$ cat config.mk
export PLATFORM = asap7
export DESIGN_NAME = fetch_ctrl
export DESIGN_NICKNAME = d
export VERILOG_FILES = /design/src/rtl/fetch_ctrl_pkg.sv /design/src/rtl/fetch_ctrl.sv
export SDC_FILE = /design/constraint.sdc
export NUM_CORES = 1
export LEC_CHECK = 0
export BUFFER_PORTS_ARGS = -buffer_cell BUFx2_ASAP7_75t_R
export CAP_MARGIN = 20
export CORE_MARGIN = 1
export CORE_UTILIZATION = 50
export CORNER = WC
export DETAILED_ROUTE_END_ITERATION = 16
export MAX_ROUTING_LAYER = M5
export PLACE_DENSITY = 0.81
export SLEW_MARGIN = 20
export SYNTH_ARGS = -nofsm -noshare
export SYNTH_HDL_FRONTEND = slang
export SYNTH_SLANG_ARGS = --single-unit
$ cat constraint.sdc
# times in ps, capacitances in fF
create_clock -name Clk -period 645 [get_ports Clk]
set_input_delay 64.5 -clock Clk [delete_from_list [all_inputs] [get_ports Clk]]
set_output_delay 64.5 -clock Clk [all_outputs]
set_load 2 [all_outputs]
$ cat src/rtl/fetch_ctrl_pkg.sv
// Shared types and defaults for the instruction fetch controller.
// Holds the state encoding, width defaults and the HALT opcode.
package fetch_pkg;

  localparam int unsigned PW_DEF = 8;
  localparam int unsigned IW_DEF = 9;
  localparam int unsigned CYC_W  = 16;

  localparam logic [8:0] HALT_DEF = 9'b0_111_11111;

  typedef enum logic [1:0] {
    IDLE,
    ARMED,
    RUN,
    DONE
  } fetch_state_t;

endpackage

$ cat src/rtl/fetch_ctrl.sv
// Core-side responder of the Start/Ack run handshake: fetches from the instruction ROM,
// issues to decode, and reports completion on HALT retire or cycle-budget exhaustion.
module fetch_ctrl
  import fetch_pkg::*;
#(
  parameter int unsigned    PW         = PW_DEF,
  parameter int unsigned    IW         = IW_DEF,
  parameter logic [PW-1:0]  START_PC   = '0,
  parameter logic [IW-1:0]  HALT_INSTR = IW'(HALT_DEF),
  parameter int unsigned    MAX_CYCLES = 4096
) (
  input  logic             Clk,
  input  logic             Reset,
  input  logic             Start,
  output logic [PW-1:0]    RomAddr,
  input  logic [IW-1:0]    RomData,
  input  logic             Stall,
  input  logic             BranchTaken,
  input  logic [PW-1:0]    BranchTarget,
  output logic [IW-1:0]    Instruction,
  output logic             InstrValid,
  output logic             Ack,
  output logic             Timeout,
  output logic [CYC_W-1:0] CycleCount
);

  localparam logic [CYC_W-1:0] BudgetLast = CYC_W'(MAX_CYCLES - 1);

  fetch_state_t     state_q, state_d;
  logic [PW-1:0]    pc_q, pc_d;
  logic [IW-1:0]    instr_q, instr_d;
  logic             valid_q, valid_d;
  logic             ack_q, ack_d;
  logic             timeout_q, timeout_d;
  logic [CYC_W-1:0] cyc_q, cyc_d;

  logic             halt_retire;
  logic             budget_out;
  logic [CYC_W-1:0] cyc_inc;

  assign halt_retire = valid_q && !Stall && (instr_q == HALT_INSTR);
  assign budget_out  = (cyc_q == BudgetLast);
  assign cyc_inc     = (cyc_q == '1) ? cyc_q : cyc_q + 1'b1;

  always_comb begin
    state_d   = state_q;
    pc_d      = pc_q;
    instr_d   = instr_q;
    valid_d   = valid_q;
    ack_d     = ack_q;
    timeout_d = timeout_q;
    cyc_d     = cyc_q;

    unique case (state_q)
      IDLE: begin
        if (Start) state_d = ARMED;
      end
      ARMED: begin
        if (!Start) begin
          state_d   = RUN;
          pc_d      = START_PC;
          cyc_d     = '0;
          timeout_d = 1'b0;
          valid_d   = 1'b0;
        end
      end
      RUN: begin
        // Cycles are counted even while stalled; only fetch/retire freeze.
        cyc_d = cyc_inc;
        if (halt_retire || budget_out) begin
          state_d   = DONE;
          ack_d     = 1'b1;
          timeout_d = !halt_retire;
          valid_d   = 1'b0;
        end else if (!Stall) begin
          if (valid_q && BranchTaken) begin
            // Squash the in-flight fetch; target is fetched next cycle.
            pc_d    = BranchTarget;
            valid_d = 1'b0;
          end else begin
            instr_d = RomData;
            valid_d = 1'b1;
            pc_d    = pc_q + 1'b1;
          end
        end
      end
      DONE: begin
        if (Start) begin
          state_d = ARMED;
          ack_d   = 1'b0;
        end
      end
      default: state_d = IDLE;
    endcase
  end

  always_ff @(posedge Clk) begin
    if (!Reset) begin
      state_q   <= IDLE;
      pc_q      <= START_PC;
      instr_q   <= '0;
      valid_q   <= 1'b0;
      ack_q     <= 1'b0;
      timeout_q <= 1'b0;
      cyc_q     <= '0;
    end else begin
      state_q   <= state_d;
      pc_q      <= pc_d;
      instr_q   <= instr_d;
      valid_q   <= valid_d;
      ack_q     <= ack_d;
      timeout_q <= timeout_d;
      cyc_q     <= cyc_d;
    end
  end

  assign RomAddr     = pc_q;
  assign Instruction = instr_q;
  assign InstrValid  = valid_q;
  assign Ack         = ack_q;
  assign Timeout     = timeout_q;
  assign CycleCount  = cyc_q;

endmodule
$ cat asap7_excerpts/config.mk
# Excerpt of asap7/config.mk
# A value set with ?= is a default, which the design's own settings replace.
export DONT_USE_CELLS          = *x1p*_ASAP7* *xp*_ASAP7*
export DONT_USE_CELLS          += SDF* ICG*
export IO_PLACER_H             ?= M4
export IO_PLACER_V             ?= M5
export PLACE_DENSITY ?= 0.60
export MIN_ROUTING_LAYER       ?= M2
export MIN_CLK_ROUTING_LAYER   ?= M4
export MAX_ROUTING_LAYER       ?= M7
$ cat asap7_excerpts/tech.lef
# Excerpt of asap7/lef/asap7_tech_1x_201209.lef
LAYER M1
  TYPE ROUTING ;
  DIRECTION VERTICAL ;
  PITCH 0.036 ;
  WIDTH 0.018 ;
END M1
LAYER M2
  TYPE ROUTING ;
  DIRECTION HORIZONTAL ;
  WIDTH 0.018 ;
  PITCH 0.045 0.036 ;
END M2
LAYER M3
  TYPE ROUTING ;
  DIRECTION VERTICAL ;
  PITCH 0.036 ;
  WIDTH 0.018 ;
END M3
LAYER M4
  TYPE ROUTING ;
  DIRECTION HORIZONTAL ;
  PITCH 0.048 ;
  WIDTH 0.024 ;
END M4
LAYER M5
  TYPE ROUTING ;
  DIRECTION VERTICAL ;
  PITCH 0.048 ;
  WIDTH 0.024 ;
END M5
LAYER M6
  TYPE ROUTING ;
  DIRECTION HORIZONTAL ;
  PITCH 0.064 ;
  WIDTH 0.032 ;
END M6
LAYER M7
  TYPE ROUTING ;
  DIRECTION VERTICAL ;
  PITCH 0.064 ;
  WIDTH 0.032 ;
  TYPE ROUTING ;
  DIRECTION VERTICAL ;
END M7
# Excerpt of asap7/lef/asap7sc7p5t_28_R_1x_220121a.lef
SITE asap7sc7p5t
  CLASS CORE ;
  SIZE 0.054 BY 0.270 ;
END asap7sc7p5t
$ cat asap7_excerpts/setRC.tcl
# Excerpt of asap7/setRC.tcl
# kohm/um and fF/um, for estimates until the routed wires are extracted.
set_layer_rc -layer M2 -resistance 4.62311E-02 -capacitance 1.84542E-01
set_layer_rc -layer M3 -resistance 3.63251E-02 -capacitance 1.53955E-01
set_layer_rc -layer M4 -resistance 2.03083E-02 -capacitance 1.89434E-01
set_layer_rc -layer M5 -resistance 1.93005E-02 -capacitance 1.71593E-01
set_layer_rc -layer M6 -resistance 1.18619E-02 -capacitance 1.76146E-01
set_layer_rc -layer M7 -resistance 1.25311E-02 -capacitance 1.47030E-01
set_wire_rc -signal -resistance 3.23151E-02 -capacitance 1.73323E-01
set_wire_rc -clock -resistance 5.13971E-02 -capacitance 1.44549E-01
$ cat asap7_excerpts/cells.lib
/* Parts of the Liberty data used for synthesis and timing (excerpt, values as in the source).
   Cells: for some kinds of gate, the type with the most instances after synthesis (run 1). It also
   covers part of the worst setup path after synthesis (run 1). Some of that path's arcs have their
   delay table, with only the index points near the path's slews and loads. Further tables are
   examples, with their first few index points only. Units and nominal conditions, the same in each
   file, are given once. Other cells, attributes and tables are omitted. */
/* asap7/lib/NLDM/asap7sc7p5t_AO_RVT_SS_nldm_211120.lib.gz */
library (asap7sc7p5t_AO_RVT_SS_nldm_211120) {
  delay_model : table_lookup;
  capacitive_load_unit (1,ff);
  leakage_power_unit : "1pW";
  time_unit : "1ps";
  voltage_unit : "1V";
  nom_temperature : 100;
  nom_voltage : 0.63;
  operating_conditions (PVT_0P63V_100C) {
    process : 1;
    temperature : 100;
    voltage : 0.63;
  }
  cell (AO21x1_ASAP7_75t_R) {
    area : 0.08748;
    leakage_power () {
      value : 1595.57;
    }
    pin (Y) {
      direction : output;
      function : "(A1 * A2) + (B)";
    }
    pin (A1) {
      direction : input;
      capacitance : 0.514506;
    }
    pin (A2) {
      direction : input;
      capacitance : 0.528252;
    }
    pin (B) {
      direction : input;
      capacitance : 0.529141;
    }
  }
}
/* asap7/lib/NLDM/asap7sc7p5t_INVBUF_RVT_SS_nldm_220122.lib.gz */
library (asap7sc7p5t_INVBUF_RVT_SS_nldm_211120) {
  cell (INVx1_ASAP7_75t_R) {
    area : 0.04374;
    leakage_power () {
      value : 707.158;
    }
    pin (Y) {
      direction : output;
      function : "!A";
    }
    pin (A) {
      direction : input;
      capacitance : 0.578766;
    }
  }
}
/* asap7/lib/NLDM/asap7sc7p5t_OA_RVT_SS_nldm_211120.lib.gz */
library (asap7sc7p5t_OA_RVT_SS_nldm_211120) {
  lu_table_template (delay_template_7x7_x1) {
    variable_1 : input_net_transition;
    variable_2 : total_output_net_capacitance;
  }
  power_lut_template (power_template_7x7_x1) {
    variable_1 : input_transition_time;
    variable_2 : total_output_net_capacitance;
  }
  cell (OA211x2_ASAP7_75t_R) {
    area : 0.11664;
    leakage_power () {
      value : 2244.72;
    }
    pin (Y) {
      direction : output;
      function : "(A1 * B * C) + (A2 * B * C)";
      timing () {
        related_pin : "A2";
        timing_sense : positive_unate;
        timing_type : combinational;
        cell_rise (delay_template_7x7_x1) {
          index_1 ("10, 20");
          index_2 ("1.44, 2.88");
          values ( \
            "38.6386, 45.1171", \
            "41.541, 48.0157" \
          );
        }
      }
      internal_power () {
        related_pin : "C";
        when : "(!A1 * A2 * B)";
        rise_power (power_template_7x7_x1) {
          index_1 ("5, 10, 20");
          index_2 ("1.44, 2.88");
          values ( \
            "0.144204, 0.147983", \
            "0.143526, 0.147316", \
            "0.142332, 0.146423" \
          );
        }
      }
    }
    pin (A1) {
      direction : input;
      capacitance : 0.452518;
    }
    pin (A2) {
      direction : input;
      capacitance : 0.481403;
    }
    pin (B) {
      direction : input;
      capacitance : 0.364942;
    }
    pin (C) {
      direction : input;
      capacitance : 0.375156;
    }
  }
}
/* asap7/lib/NLDM/asap7sc7p5t_SEQ_RVT_SS_nldm_220123.lib */
library (asap7sc7p5t_SEQ_RVT_SS_nldm_220123) {
  lu_table_template (delay_template_7x7) {
    variable_1 : input_net_transition;
    variable_2 : total_output_net_capacitance;
  }
  power_lut_template (passive_power_template_7x1) {
    variable_1 : input_transition_time;
  }
  cell (DFFHQNx1_ASAP7_75t_R) {
    area : 0.2916;
    leakage_power () {
      value : 3148.24;
    }
    pin (QN) {
      direction : output;
      function : "IQN";
      timing () {
        related_pin : "CLK";
        timing_sense : non_unate;
        timing_type : rising_edge;
        cell_fall (delay_template_7x7) {
          index_1 ("5, 10");
          index_2 ("0.72, 1.44, 2.88");
          values ( \
            "68.9433, 77.2515, 90.3294", \
            "70.7562, 79.0601, 92.1511" \
          );
        }
      }
    }
    pin (CLK) {
      direction : input;
      capacitance : 0.446638;
      internal_power () {
        when : "(!D * !QN)";
        fall_power (passive_power_template_7x1) {
          index_1 ("5, 10");
          values ( \
            "0.451302, 0.449199" \
          );
        }
      }
    }
    pin (D) {
      direction : input;
      capacitance : 0.524726;
    }
    ff (IQN,IQNN) {
      clocked_on : "CLK";
      next_state : "!D";
    }
  }
}
/* asap7/lib/NLDM/asap7sc7p5t_SIMPLE_RVT_SS_nldm_211120.lib.gz */
library (asap7sc7p5t_SIMPLE_RVT_SS_nldm_211120) {
  lu_table_template (delay_template_7x7_x1) {
    variable_1 : input_net_transition;
    variable_2 : total_output_net_capacitance;
  }
  cell (AND2x2_ASAP7_75t_R) {
    area : 0.08748;
    leakage_power () {
      value : 2258.46;
    }
    pin (Y) {
      direction : output;
      function : "(A * B)";
    }
    pin (A) {
      direction : input;
      capacitance : 0.447496;
    }
    pin (B) {
      direction : input;
      capacitance : 0.490388;
    }
  }
  cell (NOR2x1_ASAP7_75t_R) {
    area : 0.08748;
    pin (Y) {
      direction : output;
      function : "(!A * !B)";
      timing () {
        related_pin : "B";
        timing_sense : negative_unate;
        timing_type : combinational;
        cell_rise (delay_template_7x7_x1) {
          index_1 ("20, 40");
          index_2 ("2.88, 5.76");
          values ( \
            "30.6211, 48.9933", \
            "36.9603, 55.316" \
          );
        }
      }
    }
    pin (A) {
      direction : input;
      capacitance : 0.940205;
    }
    pin (B) {
      direction : input;
      capacitance : 0.955654;
    }
  }
  cell (OR5x1_ASAP7_75t_R) {
    area : 0.11664;
    pin (Y) {
      direction : output;
      function : "(A) + (B) + (C) + (D) + (E)";
      timing () {
        related_pin : "D";
        timing_sense : positive_unate;
        timing_type : combinational;
        cell_fall (delay_template_7x7_x1) {
          index_1 ("40, 80, 160");
          index_2 ("1.44, 2.88");
          values ( \
            "82.9926, 94.1743", \
            "88.6694, 99.8168", \
            "96.4455, 108.16" \
          );
        }
      }
    }
    pin (A) {
      direction : input;
      capacitance : 0.483058;
    }
    pin (B) {
      direction : input;
      capacitance : 0.434739;
    }
    pin (C) {
      direction : input;
      capacitance : 0.433194;
    }
    pin (D) {
      direction : input;
      capacitance : 0.434474;
    }
    pin (E) {
      direction : input;
      capacitance : 0.47167;
    }
  }
}
**Use of the excerpt's cells after synthesis (run 1)**

Instances and area:

| library cell | count | total area (um2) |
|---|---|---|
| INVx1 | 42 | 1.837 |
| DFFHQNx1 | 38 | 11.081 |
| AND2x2 | 19 | 1.662 |
| OA211x2 | 18 | 2.100 |
| AO21x1 | 18 | 1.575 |
| OR5x1 | 4 | 0.467 |
| NOR2x1 | 3 | 0.262 |
| other types (25) | 131 | 13.589 |
| all cells | 273 | 32.572 |

**Slew, load and delay along the worst setup path after synthesis (run 1)**

No wires, ideal clock.

- Path type: reg-to-reg
- Launch clock arrival: 0.0 ps

Arc by arc:

| library cell | timing arc | transitions | slew at the input (ps) | fanout | load capacitance (fF) | cell delay (ps) | output arrival (ps) |
|---|---|---|---|---|---|---|---|
| DFFHQNx1 | CLK->QN | rise->fall | 0.0 | 4 | 2.41 | 84.3 | 84.3 |
| OR5x1 | D->Y | fall->fall | 50.1 | 3 | 1.87 | 87.8 | 172.1 |
| NOR2x1 | B->Y | fall->rise | 38.8 | 6 | 3.55 | 40.9 | 212.9 |
| AO221x1 | B1->Y | rise->rise | 60.1 | 3 | 1.92 | 59.4 | 272.3 |
| OR3x1 | C->Y | rise->rise | 37.4 | 1 | 1.12 | 34.0 | 306.3 |
| BUFx6f | A->Y | rise->rise | 22.1 | 10 | 10.49 | 36.0 | 342.3 |
| BUFx12f | A->Y | rise->rise | 31.0 | 10 | 5.50 | 29.8 | 372.1 |
| OA211x2 | A2->Y | rise->rise | 14.2 | 1 | 1.12 | 38.4 | 410.5 |
| BUFx6f | A->Y | rise->rise | 20.4 | 1 | 0.52 | 23.2 | 433.7 |

- Data arrival time: 433.7 ps
- Data required time: 618.2 ps
- Slack: 184.5 ps

==> results by group, run 1 <==
Critical path
  • CP cell instances: INVx1 -> AND2x2 -> BUFx2 -> OAI22x1 -> OR4x2 -> NAND2x1 -> OA211x2
  • Crit end category: flop
  • Setup crit start: state_q[1]
  • CP endpoint: CycleCount[7]
  • Crit Path Class: reg -> reg
  • Worst R2R Start: state_q[1]
  • Reg2Reg Setup Slack: 115 ps
  • CP max FO: 16
  • Startpoint Class: flop
  • WP data arrival: 586 ps
  • Critical-path top delay cell: DFFHQNx1
  • Critical Path RT: 700 ps
  • Reg2reg end: CycleCount[7]
  • Worst R2R Path Depth: 7
  • CP peak stage delay: 108 ps

Power and ir drop
  • Max VDD drop: 0.966 mV
  • Static leakage: 501 nW
  • PwrDens: 2700 nW/um^2
  • Total power: 0.0967 mW

CTS
  • Num Clock Sinks: 38
  • Max clock buf depth: 2
  • Resize count post-CTS: 0
  • Clock transition at path regs: 50 ps
  • Clock latency on the worst-skew pair: 76 ps
  • TritonCTS Buffers: 5
  • CTS H-Tree Depth: 2
  • CTS tree: done
  • Post-CTS Setup Bufs: 0
  • Hold bufs inserted after CTS: 0
  • Clock Tree Root: BUFx2

STA
  • RSZ-0062 raised after global routing: no
  • Hold Vio Cnt, Final: 0
  • Final TNS setup: 0 ps
  • Final WS setup: 115 ps
  • Fmax: 1890 MHz
  • Clock skew: 6.71 ps
  • Endpoints failing setup: 0
  • Final Slew Violations: 0
  • Final period util: 82.2%
  • Worst-Margin Slew: 194 ps
  • Period minus WS final: 530 ps
  • Relative slew slack: 39.4%

GRT
  • Wire length of the first global-routing pass: 1.00 mm
  • Tot GR Track Use: 9.74%
  • Largest net degree at the start of global routing: 43
  • Number of global-route vias before repair: 2295
  • Grt total ovfl: 0

Logic synthesis
  • Ys Warns: 1
  • Mapped Nets: 295
  • Top flip-flop cell by instance count after synthesis: DFFHQNx1
  • Yosys cell types: 32
  • Gate Count Post-Synth: 273
  • Syn_area_per_cell: 0.119 sq um
  • Synth async-reset ratio: 0%
  • Register bit total from synthesis: 38
  • Synthesized cell area: 32.6 sq um
  • Seq/Total Area, Yosys: 34.0%

Routing
  • Routed Antenna Nets: 0
  • DR vias: 2415
  • Drt drc: 0
  • Wire per inst: 1.65 um
  • Detailed-routing iteration count for the pre-antenna-repair pass: 3
  • Drt via density: 6.58
  • First DRT Iteration DRCs: 77
  • Wirelength, routed: 607 um

Run status
  • Status: finished, final reports clean

Floorplanning
  • Core Rows: 29
  • Die area: 101 sq um
  • Die height: 10.1 um
  • Die Wd: 10.1 um
  • Core area: 62.6 sq um
  • Starting Density: 52.1%
  • IO Pins: 58

Finish
  • Ant. Diodes: 0
  • Most frequent cells in the layout: BUFx2 (66), INVx1 (42), DFFHQNx1 (38)
  • Layout area overhead: 10.0%
  • Commonest non-fill, non-tap cell in the layout: BUFx2
  • Final core utilization: 57.3%
  • Share of cells above drive strength 1: 41.1%
  • Nets: 331
  • Post-Layout Cell Count: 367

Min path
  • HP Class: in -> reg

Run
  • Maximum Capacitance Violations: 0

Placement
  • Pre-CTS WS: 122 ps
  • Gpl congestion: 0.562
  • Hpwl dp: 466 um
  • Dpl cells: 360
  • PortBufs: 57
worst min-delay path by stage:
stage	end	cells after the start	from	slack (ps)
floorplan	state_q[1]	2	Start	97
global placement	Timeout	2	Timeout	103
detailed placement	Timeout	2	Timeout	102
CTS	Instruction[1]	2	RomData[1]	28
global route	Instruction[1]	2	RomData[1]	24
finish	Instruction[1]	2	RomData[1]	31
where the power goes:
group / total (mW) / switching [mW] / internal (mW)
sequential: 0.0576 / 0.00116 / 0.0563
clock: 0.0251 / 0.0165 / 0.00856
combinational: 0.0140 / 0.00723 / 0.00637
stage by stage:
step | cell area (sq um) | hold slack, ps
floorplan | 32.6 | 96.6
global placement | 35.3 | 103
detailed placement | 35.3 | 102
CTS | 35.8 | 27.6
global route | 35.8 | 24.3
finish | 35.8 | 30.5
layout make-up:
type                    instances  area, sq um
clock buffers                   7        0.510
fillers                       365         26.7
inverters                      42         1.84
multi-input cells             163         16.4
flip-flops and latches         38         11.1
well taps                      58         1.69
repair buffers                 59         4.30
critical path: cells and delay by family (launching register included):
| kind | cells | cell delay [ps] |
|---|---|---|
| simple gates | 3 | 171 |
| compound gates | 2 | 115 |
| flops | 1 | 108 |
| buf+inv | 2 | 112 |
layer usage:
layer	track usage [%]	share of wire [%]	wire length [um]	vias to the layer above
M1	-	-	-	994
M2	16.4	38	232	1260
M3	14.4	47	285	127
M4	2.76	9.4	57	34
M5	3.00	5.1	31	0
M6	-	0	0	0
M7	-	0	0	-
synth_stat cells, drive strengths merged (3+ instances only):
cell type  number  area (sq um)
AND2           19          1.66
AND3           18          1.57
AND4            6         0.627
AO21           18          1.57
AO32            8         0.933
BUF            30          3.24
DFFHQN         38          11.1
INV            42          1.84
NAND2          18          1.57
NOR2            3         0.262
OA21           12          1.22
OA211          18          2.10
OAI21           4         0.467
OR2             5         0.437
OR3            12          1.06
OR4             5         0.525
OR5             4         0.467
registers in the layout (all words and copies together) (netlist names):
register and count:
Timeout 1, Instruction 9, Ack 1, state_q 2, CycleCount 16, RomAddr 8, InstrValid 1
kinds of logic (layout without fill, tap and decap cells):
| group | after synthesis | in the layout | synth area share, % |
|---|---|---|---|
| compound gates | 66 | 66 | 22.1 |
| flops | 38 | 38 | 34.0 |
| xor+xnor | 3 | 3 | 1.48 |
| buf+inv | 72 | 108 | 15.6 |
| simple gates | 94 | 94 | 26.9 |
(Power assumes the default switching activity.)
==> run 2, diff against run 1 <==
--- a/config.mk
+++ b/config.mk
@@ -12,7 +12,7 @@
 export CORNER = WC
 export DETAILED_ROUTE_END_ITERATION = 16
 export MAX_ROUTING_LAYER = M5
-export PLACE_DENSITY = 0.81
+export PLACE_DENSITY = 0.83
 export SLEW_MARGIN = 20
 export SYNTH_ARGS = -nofsm -noshare
 export SYNTH_HDL_FRONTEND = slang
==> constraint.sdc (replaced) <==
# times in ps, capacitances in fF
create_clock -name Clk -period 470 [get_ports Clk]
set_input_delay 47 -clock Clk [delete_from_list [all_inputs] [get_ports Clk]]
set_output_delay 47 -clock Clk [all_outputs]
set_load 2 [all_outputs]
==> run 2 against run 1 <==
  * Critical path depth fell by 1
  * First-iteration DRC count fell by 26%
  * Clock skew rose by 1.0 ps
  * Hold slack got worse by 17 ps
  * Cell area rose by 4.3%
  * Total power rose by 38%
  * Clock power rose by 33%
  * Global-route usage fell by 0.13 points
  * Via count rose by 3.9%
  * Non-clock buffer count rose by 21
  * Die area did not move
  * Sequential power rose by 37%
  * Critical path type unchanged
  * Critical endpoint is now CycleCount[12]
  * Largest cell class unchanged
  * Highest routed layer unchanged
==> results by group, run 2 (synthesis results as in run 1) <==
Run
  • Maximum Capacitance Violations: 0

Finish
  • Fin area: 37.4 sq um
  • Post-Layout Cell Count: 387
  • Max FFs per register: 16
  • Share of cells above drive strength 1: 44.7%
  • Final core utilization: 59.7%
  • Ant. Diodes: 0
  • Most frequent cells in the layout: BUFx2 (83), INVx1 (42), DFFHQNx1 (38)
  • Layout area overhead: 14.7%
  • Commonest non-fill, non-tap cell in the layout: BUFx2
  • Nets: 352

GRT
  • Number of global-route vias before repair: 2310
  • Tot GR Track Use: 9.61%
  • Wire length of the first global-routing pass: 980 um
  • Largest net degree at the start of global routing: 25
  • Grt total ovfl: 0

CTS
  • CTS tree: done
  • CTS H-Tree Depth: 2
  • Clock Tree Root: BUFx2
  • Clock latency on the worst-skew pair: 77 ps
  • Clock transition at path regs: 50 ps
  • Num Clock Sinks: 38
  • TritonCTS Buffers: 5
  • Max clock buf depth: 2

STA
  • Hold slack: 13.3 ps
  • Final Slew Violations: 0
  • Final TNS setup: 0 ps
  • Endpoints failing setup: 0
  • Worst-Margin Slew: 124 ps
  • Relative slew slack: 61.3%
  • Clock skew: 7.72 ps
  • Hold Vio Cnt, Final: 0
  • Final WS setup: 11.3 ps
  • Period minus WS final: 459 ps
  • Final period util: 97.6%
  • Fmax: 2180 MHz

Placement
  • Pre-CTS WS: 23.1 ps
  • PortBufs: 57
  • Hpwl dp: 482 um
  • Dpl cells: 376
  • Post-DP Area: 36.5 sq um
  • Gpl congestion: 0.570

Routing
  • Drt via density: 6.48
  • Wire per inst: 1.60 um
  • Drt drc: 0
  • Detailed-routing iteration count for the pre-antenna-repair pass: 3
  • Routed Antenna Nets: 0
  • Max Used Layer: M5
  • WL M4: 48 um
  • Wirelength, routed: 618 um
  • WL M2: 247 um
  • M3 WL post-DR: 289 um
  • DR vias: 2509
  • First DRT Iteration DRCs: 57

Floorplanning
  • Die Wd: 10.1 um
  • Die area: 101 sq um
  • Core area: 62.6 sq um
  • Die height: 10.1 um
  • Core Rows: 29
  • Starting Density: 52.1%
  • IO Pins: 58

Critical path
  • Worst path most repeated cell: OR5x1
  • Critical Path RT: 525 ps
  • WP data arrival: 513 ps
  • Reg2reg end: CycleCount[12]
  • Crit Path Class: reg -> reg
  • Reg2Reg Setup Slack: 11 ps
  • CP cell instances: OR5x1 -> OR5x1 -> OAI22x1 -> BUFx3 -> AO21x1 -> OA211x2
  • CP peak stage delay: 90 ps
  • CP max FO: 8
  • Crit path buf inv count: 1
  • Worst R2R Start: CycleCount[7]
  • Worst R2R Path Depth: 6
  • Critical-path top delay cell: DFFHQNx1
  • Startpoint Class: flop
  • Critical path's top delay family: simple AND/OR/NAND/NOR gates
  • Crit end category: flop

Power and ir drop
  • Max VDD drop: 1.01 mV
  • Static leakage: 533 nW
  • Total power: 0.133 mW
  • PwrDens: 3560 nW/um^2

Min path
  • HP Class: in -> reg
  • Worst Hold End: Instruction[1]
  • Hold path depth: 2
  • HP Start: RomData[1]

Run status
  • Status: finished, final reports clean
-- run 2: changes by cell type in the layout (fill, tap and decap cells not counted), sizes merged --
cell  previous run  this run
BUF             66        86
-- run 2: metal layers --
layer / track usage (%) / vias to the layer above
M7: - / -
M6: - / 0
M5: 3.17 / 0
M4: 2.51 / 34
M3: 14.5 / 143
M2: 15.9 / 1297
M1: - / 1035
-- run 2: worst reg2reg max path, stage delays in order (launching register included) --
cell	delay [ps]
DFFHQNx1	90
OR5x1	80
OR5x1	87
OAI22x1	58
BUFx3	53
AO21x1	29
OA211x2	40
-- run 2: how the worst max path moves through the flow --
stage          slack, ps  cells after the start        endpoint      startpoint
6_report              11                      6  CycleCount[12]   CycleCount[7]
5_1_grt             -0.7                      7  Instruction[0]  Instruction[4]
4_1_cts               13                      6  CycleCount[12]   CycleCount[7]
3_5_place_dp          23                      6  CycleCount[12]   CycleCount[7]
3_3_place_gp          29                      7  Instruction[0]  Instruction[6]
2_1_floorplan          9                      8  Instruction[3]   CycleCount[6]
-- run 2: timing repair --
action | in CTS | in global routing
gates resized for setup | 0 | 0
endpoints found under the setup margin | 0 | 3
hold buffers | 0 | 0
setup buffers | 0 | 5
endpoints found under the hold margin | 0 | 0
-- run 2: cell type report --
cell class,count,area (sq um)
clock buffers,6,0.481
inverters,42,1.84
well taps,58,1.69
multi-input cells,163,16.4
repair buffers,80,5.86
fillers,355,25.2
flip-flops and latches,38,11.1
-- run 2: power breakdown --
group          switching [mW]  total, mW  internal [mW]
Clock                  0.0219     0.0335         0.0116
Sequential            0.00141     0.0788         0.0773
Combinational          0.0106     0.0207        0.00973
==> run 3, diff against run 2 <==
==> constraint.sdc (replaced) <==
# times in ps, capacitances in fF
create_clock -name Clk -period 470 [get_ports Clk]
set_input_delay 23.5 -clock Clk [delete_from_list [all_inputs] [get_ports Clk]]
set_output_delay 23.5 -clock Clk [all_outputs]
set_load 2 [all_outputs]
==> run 3 against run 2 <==
  * Utilization is 0.75 points higher
  * Critical endpoint is now CycleCount[4]
  * Worst setup slack improved by 3.2 ps
  * First-iteration DRC count is 1.8% lower
  * Clock skew down 0.66 ps
  * Critical path type unchanged
  * Combinational power is 3% higher
  * Sequential power barely moved
==> results by group, run 3 (synthesis results as in run 1) <==
Run status
  • Status: finished, final reports clean

CTS
  • Clock latency on the worst-skew pair: 77 ps
  • Resize count post-CTS: 0
  • Clock Tree Root: BUFx2
  • Max clock buf depth: 2
  • Post-CTS Setup Bufs: 0
  • TritonCTS Buffers: 5
  • CTS tree: done
  • Clock transition at path regs: 51 ps
  • Num Clock Sinks: 38
  • CTS H-Tree Depth: 2
  • Hold bufs inserted after CTS: 11

Finish
  • Max FFs per register: 16
  • Share of cells above drive strength 1: 45.8%
  • Commonest non-fill, non-tap cell in the layout: BUFx2
  • Fill cell count: 361
  • Ant. Diodes: 0
  • Layout area overhead: 16.2%
  • Most frequent cells in the layout: BUFx2 (91), INVx1 (42), DFFHQNx1 (38)
  • Nets: 358

STA
  • Clock skew: 7.06 ps
  • Period minus WS final: 456 ps
  • Relative slew slack: 56.9%
  • Final TNS setup: 0 ps
  • Endpoints failing setup: 0
  • Final Slew Violations: 0
  • Hold Vio Cnt, Final: 0
  • Fmax: 2200 MHz
  • Final period util: 96.9%
  • RSZ-0062 raised after global routing: no
  • Worst-Margin Slew: 138 ps

Routing
  • Drt via density: 6.53
  • Wire per inst: 1.59 um
  • First DRT Iteration DRCs: 56
  • Wirelength, routed: 625 um
  • Drt drc: 0
  • Routed Antenna Nets: 0
  • DR vias: 2573
  • Detailed-routing iteration count for the pre-antenna-repair pass: 3

Critical path
  • Critical path's top delay family: simple AND/OR/NAND/NOR gates
  • CP max FO: 8
  • Crit path buf inv count: 1
  • Critical-path top delay cell: DFFHQNx1
  • CP peak stage delay: 104 ps
  • CP cell instances: OR3x2 -> OR5x1 -> OAI22x1 -> BUFx3 -> AO21x1 -> AO32x1
  • Crit Path Class: reg -> reg
  • Critical Path RT: 526 ps
  • Startpoint Class: flop
  • WP data arrival: 511 ps
  • Crit end category: flop

GRT
  • Number of global-route vias before repair: 2478
  • Tot GR Track Use: 9.97%
  • Wire length of the first global-routing pass: 1.03 mm
  • Largest net degree at the start of global routing: 30
  • Grt total ovfl: 0

Power and ir drop
  • PwrDens: 3550 nW/um^2
  • Static leakage: 537 nW
  • Max VDD drop: 1.33 mV
  • Total power: 0.134 mW

Floorplanning
  • Die area: 101 sq um
  • Die Wd: 10.1 um
  • Core area: 62.6 sq um
  • Die height: 10.1 um
  • Core Rows: 29
  • Starting Density: 52.1%
  • IO Pins: 58

Placement
  • Hpwl dp: 475 um
  • PortBufs: 57
  • Gpl congestion: 0.568

Run
  • Maximum Capacitance Violations: 0

Min path
  • HP Class: in -> reg
## run 3: changes by cell type in the layout (fill, tap and decap cells not counted), sizes merged
cell  previous run  this run
BUF             86        93
## run 3: final timing paths
path | start | end | slack [ps] | cells past startpoint
max | CycleCount[1] | CycleCount[4] | 14 | 6
min | RomData[0] | Instruction[0] | 16 | 3
max reg2reg | CycleCount[1] | CycleCount[4] | 14 | 6
min reg2reg | Timeout | Timeout | 107 | 2
## run 3: area by class of cell
cell class | instances | area (sq um) | area share (%)
inverters | 42 | 1.84 | 4.86
multi-input cells | 163 | 16.4 | 43.4
well taps | 58 | 1.69 | 4.47
flip-flops and latches | 38 | 11.1 | 29.3
repair buffers | 86 | 6.30 | 16.6
clock buffers | 7 | 0.510 | 1.35
## run 3: metrics by stage
step	util (%)	cells	cell area, sq um	worst slack, ps	hold WS [ps]
3_3_place_gp	58.4	376	36.5	27.4	79.3
5_1_grt	60.5	394	37.8	2.13	7.81
2_1_floorplan	-	273	32.6	9.46	55.6
6_report	60.5	394	37.8	14.5	15.6
3_5_place_dp	58.4	376	36.5	22.2	79.8
4_1_cts	60.5	394	37.8	16.3	13.3
## run 3: tightest hold or removal path: stages
cell	delay (ps)
BUFx2	23
BUFx2	26
OA211x2	46
## run 3: metal layers
| metal | part of all wire (%) | wire (um) | global-route usage, % | vias up |
|---|---|---|---|---|
| M7 | 0 | 0 | - | - |
| M6 | 0 | 0 | - | 0 |
| M5 | 4.6 | 29 | 2.66 | 0 |
| M4 | 11 | 66 | 2.80 | 34 |
| M3 | 45 | 284 | 15.1 | 163 |
| M2 | 39 | 246 | 16.8 | 1328 |
| M1 | - | - | - | 1048 |
## run 3: where the power goes
group          switching (mW)  leakage, nW  total, mW  internal [mW]
logic                  0.0107          433     0.0213         0.0102
clock network          0.0226         6.60     0.0343         0.0117
registers             0.00142         96.7     0.0788         0.0773
